--- src/rtl/booth_r4_seq_multiplier.sv ---
// Radix-4 modified-Booth sequential signed multiplier, one digit per clock.
// Ports: clk, clr (sync high), start, multiplicand, multiplier -> busy, done, product_hi/lo.
// Define BOOTH_EARLY_EXIT_EN to finish once every remaining digit recodes to zero.
module booth_r4_seq_multiplier #(
  parameter int WIDTH = 32
) (
  input  logic             clk,
  input  logic             clr,
  input  logic             start,
  input  logic [WIDTH-1:0] multiplicand,
  input  logic [WIDTH-1:0] multiplier,
  output logic             busy,
  output logic             done,
  output logic [WIDTH-1:0] product_hi,
  output logic [WIDTH-1:0] product_lo
);

  localparam int HALF = WIDTH / 2;
  localparam int CW   = $clog2(HALF + 1);
  localparam int PW   = 2 * WIDTH;

  typedef enum logic [1:0] {
    IDLE,
    RUN,
    DONE
  } state_t;

  state_t           state;
  logic [WIDTH-1:0] m;
  logic [WIDTH-1:0] q;
  logic             guard;
  logic [PW-1:0]    acc;
  logic [CW-1:0]    cnt;

  logic [2:0]       triplet;
  logic             neg;
  logic             two;
  logic             zero;
  logic [PW-1:0]    m_ext;
  logic [PW-1:0]    mag;
  logic [PW-1:0]    term_base;
  logic [PW-1:0]    term;
  logic [PW-1:0]    acc_nxt;
  logic [WIDTH-1:0] q_nxt;
  logic [CW-1:0]    cnt_nxt;
  logic             last;
  logic             finish;

  assign triplet = {q[1:0], guard};

  always_comb begin
    neg  = 1'b0;
    two  = 1'b0;
    zero = 1'b0;
    unique case (triplet)
      3'b000: zero = 1'b1;
      3'b111: zero = 1'b1;
      3'b001: ;
      3'b010: ;
      3'b011: two = 1'b1;
      3'b100: begin
        two = 1'b1;
        neg = 1'b1;
      end
      3'b101: neg = 1'b1;
      3'b110: neg = 1'b1;
      default: zero = 1'b1;
    endcase
  end

  assign m_ext     = {{WIDTH{m[WIDTH-1]}}, m};
  assign mag       = two ? (m_ext << 1) : m_ext;
  assign term_base = zero ? '0 : (neg ? (~mag + 1'b1) : mag);
  // Digit i weighs 4^i, i.e. a left shift of 2*i.
  assign term      = term_base << {cnt, 1'b0};
  assign acc_nxt   = acc + term;
  assign q_nxt     = WIDTH'($signed(q) >>> 2);
  assign cnt_nxt   = cnt + CW'(1);
  assign last      = (cnt_nxt == CW'(HALF));

`ifdef BOOTH_EARLY_EXIT_EN
  // Remaining Q plus new guard all-equal means every later triplet is 000/111.
  assign finish = last
                | (&{q_nxt, q[1]})
                | ~(|{q_nxt, q[1]});
`else
  assign finish = last;
`endif

  always_ff @(posedge clk) begin
    if (clr) begin
      state      <= IDLE;
      busy       <= 1'b0;
      done       <= 1'b0;
      product_hi <= '0;
      product_lo <= '0;
      cnt        <= '0;
      m          <= '0;
      q          <= '0;
      guard      <= 1'b0;
      acc        <= '0;
    end else begin
      unique case (state)
        IDLE: begin
          done <= 1'b0;
          if (start) begin
            m     <= multiplicand;
            q     <= multiplier;
            guard <= 1'b0;
            acc   <= '0;
            cnt   <= '0;
            busy  <= 1'b1;
            state <= RUN;
          end
        end
        RUN: begin
          acc   <= acc_nxt;
          q     <= q_nxt;
          guard <= q[1];
          cnt   <= cnt_nxt;
          if (finish) begin
            product_hi <= acc_nxt[PW-1:WIDTH];
            product_lo <= acc_nxt[WIDTH-1:0];
            done       <= 1'b1;
            state      <= DONE;
          end
        end
        DONE: begin
          done  <= 1'b0;
          busy  <= 1'b0;
          state <= IDLE;
        end
        default: begin
          done  <= 1'b0;
          busy  <= 1'b0;
          state <= IDLE;
        end
      endcase
    end
  end

endmodule

--- config.mk ---
export PLATFORM = ihp-sg13g2
export DESIGN_NAME = booth_r4_seq_multiplier
export DESIGN_NICKNAME = d
export VERILOG_FILES = /design/src/rtl/booth_r4_seq_multiplier.sv
export SDC_FILE = /design/constraint.sdc
export NUM_CORES = 1
export LEC_CHECK = 0
export ABC_AREA = 1
export BUFFER_PORTS_ARGS = -buffer_cell sg13g2_buf_2
export CORE_ASPECT_RATIO = 0.9
export CORE_MARGIN = 25
export CORE_UTILIZATION = 35
export DETAILED_ROUTE_END_ITERATION = 16
export PLACE_DENSITY = 0.59
export SYNTH_ARGS = -nofsm -noshare
export SYNTH_HDL_FRONTEND = slang
export SYNTH_SLANG_ARGS = --single-unit
--- constraint.sdc ---
create_clock -name clk -period 5.66 [get_ports clk]
set_input_delay 0.566 -clock clk [delete_from_list [all_inputs] [get_ports clk]]
set_output_delay 0.566 -clock clk [all_outputs]
set_load 0.05 [all_outputs]
==> impl_metrics.toml, run 1 <==
[run_status]
status = "finished, final reports clean"

[die]
die_y_um = 313.1
core_um2 = 76120
die_w_um = 342.4
taps = 0
io_pins = 133
start_util = 0.3537
rows = 69
die-area_um2 = 107200

[global_route]
antenna_found_initial = 0
grt_pass1_wl_um = 97880
grt-ovfl-total = 0
grt_usage = 0.07586
first_global_vias = 14960
grt_max_degree = 9

[synthesis]
synth-xor-area-share = 0.03882
synth_cell_types = 35
syn_area_per_cell_um2 = 12.19
yosys_warnings = 1
synth.area.mux_share = 0
ys_ff_latch = 202
synth-compound-area-share = 0.1749
synthCells = 2208
synth-simple-area-share = 0.3306
ys_seq_area_frac = 0.3676
synth_comb_area_leader = "simple AND/OR/NAND/NOR gates"
synth_area_um2 = 26930

[timing]
tightest_slew_ns = 0.4470
slew_violations = 0
setup_tns_ns = 0
hold_violations = 0
final.setup_skew_ns = 0.008548
period_minus_slack_ns = 5.129
setup_viol = 0
clock.fmax_mhz = 195.0
setup_ws_ns = 0.5309
fin_crit_sh = 0.9062
slew_headroom = 0.8217
holdWs_ns = 0.2898
drv_fanout = 0

[worst_hold_path]
worstHoldStart = "acc[8]$_SDFFE_PP0P_"
hp-class = "flop to flop"

[routing]
routed_via_density = 5.682
drc = 0
wl_per_cell_um = 24.30
initialDrtViolationCount = 713
wirelength_um = 63230
vias = 14790
antenna_left = 0
firstDrtPassIters = 5

[pwr]
switching_share = 0.2512
p_leak_nw = 2916
p_switching_mw = 1.068
comb_power_share = 0.201
p_per_area_nw_per_um2 = 136.1
intPower_mw = 3.179
clkPwrFrac = 0.312
pwr-share-seq = 0.487
ir_drop_mv = 4.092

[clock_tree]
numCtsBuffers = 31
cts_tree = "built"
clock_sinks = 202
clkTransAtPathRegs_ns = 0.03
clock-root-buffer = "buf_16"
clockBufferDepth = 3
insertion_delay_ns = 0.26
h-tree-depth = 2
ctsHoldBuffers = 0

[placement]
place_congestion = 0.5412
portBuffers = 132
place_ws_ns = 0.3223
dpl.hpwl_um = 53020
post-place-cells = 2560

[finish]
drive_above_1_share = 0.1042
fin_util = 0.4103
nets = 2668
final_cell_count_no_fill = 2602
n_antenna_cell = 0
final.fill_count = 4979
area_growth_pct = 15.98

[setup_path]
required_ns = 5.79
worst_path_most_repeated_cell = "nand2_2"
endpoint_kind = "flop"
cpPeakStageDelay_ns = 0.25
crit_path_max_fanout = 8
critPathKind = "flop to flop"
start_kind = "flop"
reg2reg_from = "q[1]$_SDFFE_PP0P_"
critPathSlowestCell = "dfrbpq_1"
startpoint = "q[1]$_SDFFE_PP0P_"
arrival_ns = 5.26

[flow_run]
maxCapViolCount = 0
## Yosys cell counts, drive strengths merged
cell	instances	area, um2
dfrbpq	202	9896
or2	4	36.29
inv	230	1268
a221oi	4	58.06
or3	3	38.10
nand3b	2	25.40
a22oi	76	824.5
nor2	167	1248
and3	1	12.70
nand3	224	2032
o21ai	232	2105
a21oi	151	1392
nand2	556	4286
nor4	1	10.89
and2	10	90.72
xnor2	56	812.9
buf	136	1096
xor2	16	232.2
nor2b	27	266.7
nand4	19	206.8
nor3	17	205.0
nand2b	47	442.7
a21o	26	330.2
tiehi	1	7.258
## cell usage in the layout, fill, tap and decap left out, types with 6 or more instances in the layout
| cell type | count |
|---|---|
| nand2_2 | 69 |
| nor3_2 | 7 |
| o21ai_1 | 232 |
| nand2b_1 | 44 |
| buf_2 | 133 |
| nand4_1 | 19 |
| nor2b_1 | 21 |
| a22oi_1 | 76 |
| nor2_1 | 157 |
| a21oi_1 | 147 |
| nand2_1 | 487 |
| nand3_1 | 224 |
| nor2_2 | 10 |
| buf_16 | 34 |
| tiehi | 202 |
| inv_1 | 227 |
| a21o_1 | 26 |
| and2_1 | 10 |
| xor2_1 | 16 |
| xnor2_1 | 56 |
| buf_1 | 160 |
| nor2b_2 | 6 |
| dfrbpq_1 | 202 |
| nor3_1 | 10 |
## power groups by stage
stage	clock network (mW)	registers, mW	logic [mW]
2_1_floorplan	0	2.07	0.627
3_3_place_gp	0	2.08	0.835
3_5_place_dp	0	2.09	0.847
4_1_cts	1.35	2.07	0.851
5_1_grt	1.40	2.08	0.969
6_report	1.32	2.07	0.855
## cell type report
cell class | count | area, um2 | share of cell area
flip-flops and latches | 202 | 9896 | 0.3169
tie cells | 202 | 1466 | 0.04695
clock buffers | 34 | 1542 | 0.04939
multi-input cells | 1639 | 14660 | 0.4694
inverters | 230 | 1268 | 0.04061
repair buffers | 295 | 2397 | 0.07675
## metrics by stage
step | instance area, um2 | power (mW)
2_1_floorplan | 28380 | 2.702
3_3_place_gp | 29610 | 2.919
3_5_place_dp | 29610 | 2.933
4_1_cts | 31150 | 4.267
5_1_grt | 31230 | 4.447
6_report | 31230 | 4.249
## worst max-delay path: cells and delay by family (launching register included)
family	cells	cell delay, ns
AO/OA/AOI/OAI	4	0.57
XOR/XNOR	1	0.10
buffers and inverters	5	0.51
flip-flops	1	0.25
AND/OR/NAND/NOR	41	3.57
## cell families after synthesis
| group | Yosys count |
|---|---|
| simple gates | 1078 |
| flops | 202 |
| other cells | 1 |
| buf+inv | 366 |
| xor+xnor | 72 |
| compound gates | 489 |
## flip-flops by register name (all words and copies together) (netlist names)
| register | flops |
|---|---|
| m | 32 |
| guard | 1 |
| product_hi | 32 |
| done | 1 |
| acc | 64 |
| busy | 1 |
| cnt | 5 |
| state | 2 |
| q | 32 |
| product_lo | 32 |
## what timing repair did
item                       4_1_cts  5_1_grt
setup buffers                    0        8
gates resized for setup          0        0
hold endpoints to repair         0        0
setup endpoints to repair        0       25
## path summary, 6_finish.rpt
kind                                       to  slack, ns  depth (start not counted)
setup reg to reg  product_hi[28]$_SDFFE_PP0P_       0.53                         51
hold / removal            acc[8]$_SDFFE_PP0P_       0.29                          2
hold reg to reg           acc[8]$_SDFFE_PP0P_       0.29                          2
setup / recovery  product_hi[28]$_SDFFE_PP0P_       0.53                         51
## routing by layer
| layer | vias up | wire length (um) | track usage |
|---|---|---|---|
| Metal1 | 7968 | - | - |
| Metal2 | 6538 | 32820 | 0.1795 |
| Metal3 | 258 | 28400 | 0.1264 |
| Metal4 | 21 | 1447 | 0.0003161 |
| Metal5 | - | 567 | 0.001943 |
Note: power is estimated with default switching activity, not from simulation.
==> run 2: changes to the inputs <==
--- a/config.mk
+++ b/config.mk
@@ -9,9 +9,9 @@
 export BUFFER_PORTS_ARGS = -buffer_cell sg13g2_buf_2
 export CORE_ASPECT_RATIO = 0.9
 export CORE_MARGIN = 25
-export CORE_UTILIZATION = 35
+export CORE_UTILIZATION = 60
 export DETAILED_ROUTE_END_ITERATION = 16
-export PLACE_DENSITY = 0.59
+export PLACE_DENSITY = 0.85
 export SYNTH_ARGS = -nofsm -noshare
 export SYNTH_HDL_FRONTEND = slang
 export SYNTH_SLANG_ARGS = --single-unit
==> run 2 against run 1 <==
Clock-buffer cell count unchanged. Combinational power decreased by 0.5%. Total power decreased by 2.3%. Register-to-register slack about the same. Largest cell class unchanged.
==> impl_metrics.toml, run 2 (synthesis gave the netlist of run 1 again) <==
[run_status]
status = "finished, final reports clean"

[timing]
holdWs_ns = 0.2907
drv_fanout = 0
tightest_slew_ns = 0.5799
grt_setup_unrepaired = "false"
clock.fmax_mhz = 194.7
slew_headroom = 0.7687
slew_violations = 0
fin_crit_sh = 0.9075
final.setup_skew_ns = 0.02166
setup_tns_ns = 0
period_minus_slack_ns = 5.136
hold_violations = 0
setup_viol = 0

[worst_hold_path]
whs_path_depth = 2
hp-class = "flop to flop"

[clock_tree]
clkTransAtPathRegs_ns = 0.03
insertion_delay_ns = 0.32
h-tree-depth = 2
clock_sinks = 202
ctsHoldBuffers = 0
numCtsBuffers = 31
cts_tree = "built"
post-cts-setup-buffer-count = 0
clockBufferDepth = 3
clock-root-buffer = "buf_8"
postCtsResizedCells = 0

[global_route]
grt_pass1_wl_um = 93980
grt_usage = 0.1132
antenna_found_initial = 0
first_global_vias = 14660
grt_max_degree = 9
grt-ovfl-total = 0

[pwr]
p_per_area_nw_per_um2 = 133.4
ir_drop_mv = 4.927
p_leak_nw = 948.7
finalPower_mw = 4.151

[placement]
dpl.hpwl_um = 49520
portBuffers = 132
post_dp_cell_area_um2 = 29600
place_congestion = 0.5786

[setup_path]
reg2reg_depth = 51
crit_path_max_fanout = 8
critPathKind = "flop to flop"
arrival_ns = 5.31
cpPeakStageDelay_ns = 0.24
worst_path_most_repeated_cell = "nand2_2"
required_ns = 5.83
critPathSlowestCell = "dfrbpq_1"
endpoint_kind = "flop"
start_kind = "flop"

[finish]
final.fill_count = 2221
drive_above_1_share = 0.1050
nets = 2667
final_cell_mix = "487 x nand2_1, 232 x o21ai_1, 227 x inv_1, 224 x nand3_1"
postLayoutCellArea_um2 = 31110
regMostFlops = "acc"
n_antenna_cell = 0
area_growth_pct = 15.54
final_common_cell = "nand2_1"
largest_reg_flops = 64

[die]
die-area_um2 = 68590
taps = 0
io_pins = 133
die_y_um = 251.0
start_util = 0.6151
core_um2 = 43780
die_w_um = 273.3
rows = 52

[routing]
dr.max_layer_used = "Metal5"
antenna_left = 0
initialDrtViolationCount = 957
wirelength_um = 60260
metal2_length_um = 31390
routed_via_density = 5.994
firstDrtPassIters = 5
drc = 0
wl_per_cell_um = 23.17
wl_metal3_um = 25340
metal4_length_um = 3262
vias = 15590

[flow_run]
maxCapViolCount = 0
==> run 2: cell types whose count changed in the layout (fill, tap and decap cells not counted), sizes merged <==
cell,delta
buf,-1
==> run 2: where the power goes <==
group / total (mW) / internal [mW] / switching (mW)
registers: 2.07 / 2.04 / 0.0319
logic: 0.851 / 0.267 / 0.584
clock network: 1.23 / 0.804 / 0.424
==> run 2: final timing paths <==
check	endpoint	slack [ns]	from
setup / recovery	product_hi[30]$_SDFFE_PP0P_	0.52	q[1]$_SDFFE_PP0P_
hold / removal	acc[55]$_SDFFE_PP0P_	0.29	acc[55]$_SDFFE_PP0P_
setup reg to reg	product_hi[30]$_SDFFE_PP0P_	0.52	q[1]$_SDFFE_PP0P_
hold reg to reg	acc[55]$_SDFFE_PP0P_	0.29	acc[55]$_SDFFE_PP0P_
==> run 2: metal layers <==
metal   up-vias  GRT usage
Metal2     6961     0.2870
Metal4       20   0.003602
Metal3      642     0.1723
Metal1     7967          -
Metal5        -   0.001925
==> run 2: critical path, delay by kind of cell, from the launching register on <==
kind / cells / cell delay, ns
flops: 1 / 0.24
simple gates: 39 / 3.29
compound gates: 5 / 0.58
buf+inv: 7 / 0.91
==> run 2: stage by stage <==
step                      setup slack (ns)  cells  utilization
after floorplan                      1.460   2409            -
after global placement              0.8237   2559       0.6762
after detailed placement            0.4905   2559       0.6762
after CTS                           0.4509   2593       0.7090
after global routing               0.04164   2601       0.7106
final                               0.5236   2601       0.7106
==> run 2: area by class of cell <==
class	instances	area, um2	area share
clock buffers	34	1433	0.04608
inverters	230	1268	0.04077
multi-input cells	1639	14660	0.4712
flip-flops and latches	202	9896	0.3181
tie cells	202	1466	0.04712
repair buffers	294	2388	0.07675
==> run 3: changes to the inputs <==
--- a/config.mk
+++ b/config.mk
@@ -7,10 +7,11 @@
 export LEC_CHECK = 0
 export ABC_AREA = 1
 export BUFFER_PORTS_ARGS = -buffer_cell sg13g2_buf_2
-export CORE_ASPECT_RATIO = 0.9
+export CORE_ASPECT_RATIO = 0.6
 export CORE_MARGIN = 25
 export CORE_UTILIZATION = 60
 export DETAILED_ROUTE_END_ITERATION = 16
+export MAX_ROUTING_LAYER = Metal4
 export PLACE_DENSITY = 0.85
 export SYNTH_ARGS = -nofsm -noshare
 export SYNTH_HDL_FRONTEND = slang
==> run 3 against run 2 <==
Design area fell by 0.11%. Largest power group unchanged. Cell count fell by 0.15%. Combinational power rose by 4.1%. Critical path depth rose by 1. Setup slack got worse by 0.078 ns. First-iteration DRC count rose by 14%. Wire length rose by 6.0%. Die area rose by 0.97%.
==> impl_metrics.toml, run 3 (synthesis gave the netlist of run 1 again) <==
[run_status]
status = "finished, final reports clean"

[finish]
drive_above_1_share = 0.1044
regMostFlops = "acc"
area_growth_pct = 15.42
final_common_cell = "nand2_1"
n_antenna_cell = 0
final_cell_mix = "487 x nand2_1, 232 x o21ai_1, 227 x inv_1, 224 x nand3_1"
largest_reg_flops = 64
postLayoutCellArea_um2 = 31080
nets = 2663

[pwr]
p_leak_nw = 972.7
p_switching_mw = 1.082
finalPower_mw = 4.193
comb_power_share = 0.211
clkPwrFrac = 0.295
intPower_mw = 3.110
pwr-share-seq = 0.494
ir_drop_mv = 5.846
switching_share = 0.2581
p_per_area_nw_per_um2 = 134.9

[setup_path]
worst_path_most_repeated_cell = "nand2_2"
critPathSlowestCell = "dfrbpq_1"
start_kind = "flop"
crit_path_max_fanout = 8
endpoint_kind = "flop"
reg2reg_from = "q[1]$_SDFFE_PP0P_"
cpPeakStageDelay_ns = 0.24
startpoint = "q[1]$_SDFFE_PP0P_"
arrival_ns = 5.40
critPathKind = "flop to flop"
required_ns = 5.85

[routing]
drc = 0
routed_via_density = 6.007
wirelength_um = 63860
antenna_left = 0
firstDrtPassIters = 6
initialDrtViolationCount = 1095
wl_per_cell_um = 24.59
vias = 15600

[timing]
clock.fmax_mhz = 191.8
fin_crit_sh = 0.9213
tightest_slew_ns = 0.4628
setup_viol = 0
setup_ws_ns = 0.4454
holdWs_ns = 0.2935
period_minus_slack_ns = 5.215
slew_violations = 0
drv_fanout = 0
slew_headroom = 0.8154
final.setup_skew_ns = 0.02472
hold_violations = 0

[die]
die_y_um = 214.1
start_util = 0.6076
die-area_um2 = 69250
core_um2 = 44310
taps = 0
rows = 43
io_pins = 133
die_w_um = 323.5

[worst_hold_path]
hp-class = "flop to flop"
worstHoldStart = "acc[44]$_SDFFE_PP0P_"

[clock_tree]
numCtsBuffers = 31
cts_tree = "built"
clock-root-buffer = "buf_8"
clockBufferDepth = 3
h-tree-depth = 2
clkTransAtPathRegs_ns = 0.03
insertion_delay_ns = 0.32
ctsHoldBuffers = 0
clock_sinks = 202

[global_route]
first_global_vias = 15670
antenna_found_initial = 0
grt-ovfl-total = 0
grt_pass1_wl_um = 99760
grt_max_degree = 9
grt_usage = 0.1640

[flow_run]
maxCapViolCount = 0

[placement]
place_ws_ns = 0.3528
place_congestion = 0.7871
dpl.hpwl_um = 52810
portBuffers = 132
post_dp_cell_area_um2 = 29580
run 3: cell type report:
cell class                 instances  area [um2]
clock buffer                      34        1433
fill                            2288       13240
inverter                         230        1268
multi-input combinational       1639       14660
sequential                       202        9896
tie                              202        1466
timing repair buffer             290        2355
run 3: metal layers:
metal | global-route usage | vias to the layer above | routed length (um)
Metal5 | - | - | 0
Metal4 | 0.001930 | 0 | 3134
Metal3 | 0.2134 | 659 | 31130
Metal2 | 0.2634 | 6996 | 29600
Metal1 | - | 7946 | -
run 3: path summary, 6_finish.rpt:
path,end,slack (ns),depth (start not counted)
hold reg to reg,acc[44]$_SDFFE_PP0P_,0.29,2
setup / recovery,product_hi[28]$_SDFFE_PP0P_,0.45,52
hold / removal,acc[44]$_SDFFE_PP0P_,0.29,2
setup reg to reg,product_hi[28]$_SDFFE_PP0P_,0.45,52
run 3: what timing repair did:
item                       in CTS  in global routing
gates resized for setup         0                  1
setup endpoints to repair       0                 24
hold endpoints to repair        0                  0
setup buffers                   0                  7
run 3: through the flow:
stage | TNS (ns) | util | cells
after floorplan | 0 | - | 2409
after global placement | 0 | 0.6675 | 2556
after detailed placement | 0 | 0.6675 | 2556
after CTS | 0 | 0.6999 | 2590
after global routing | -0.1011 | 0.7013 | 2597
final | 0 | 0.7013 | 2597
run 3: critical path: cells and delay by family (launching register included):
family	cells	cell delay (ns)
and+or+nand+nor	43	3.73
buffers and inverters	4	0.46
DFF	1	0.24
AOI/OAI and AO/OA	4	0.52
xor gates and xnor gates	1	0.11
run 3: power by group through the flow:
stage / sequential [mW] / combinational, mW / clock [mW]
after global routing: 2.07 / 0.971 / 1.30
after floorplan: 2.07 / 0.627 / 0
after CTS: 2.07 / 0.852 / 1.25
after detailed placement: 2.09 / 0.846 / 0
final: 2.07 / 0.886 / 1.24
after global placement: 2.08 / 0.818 / 0
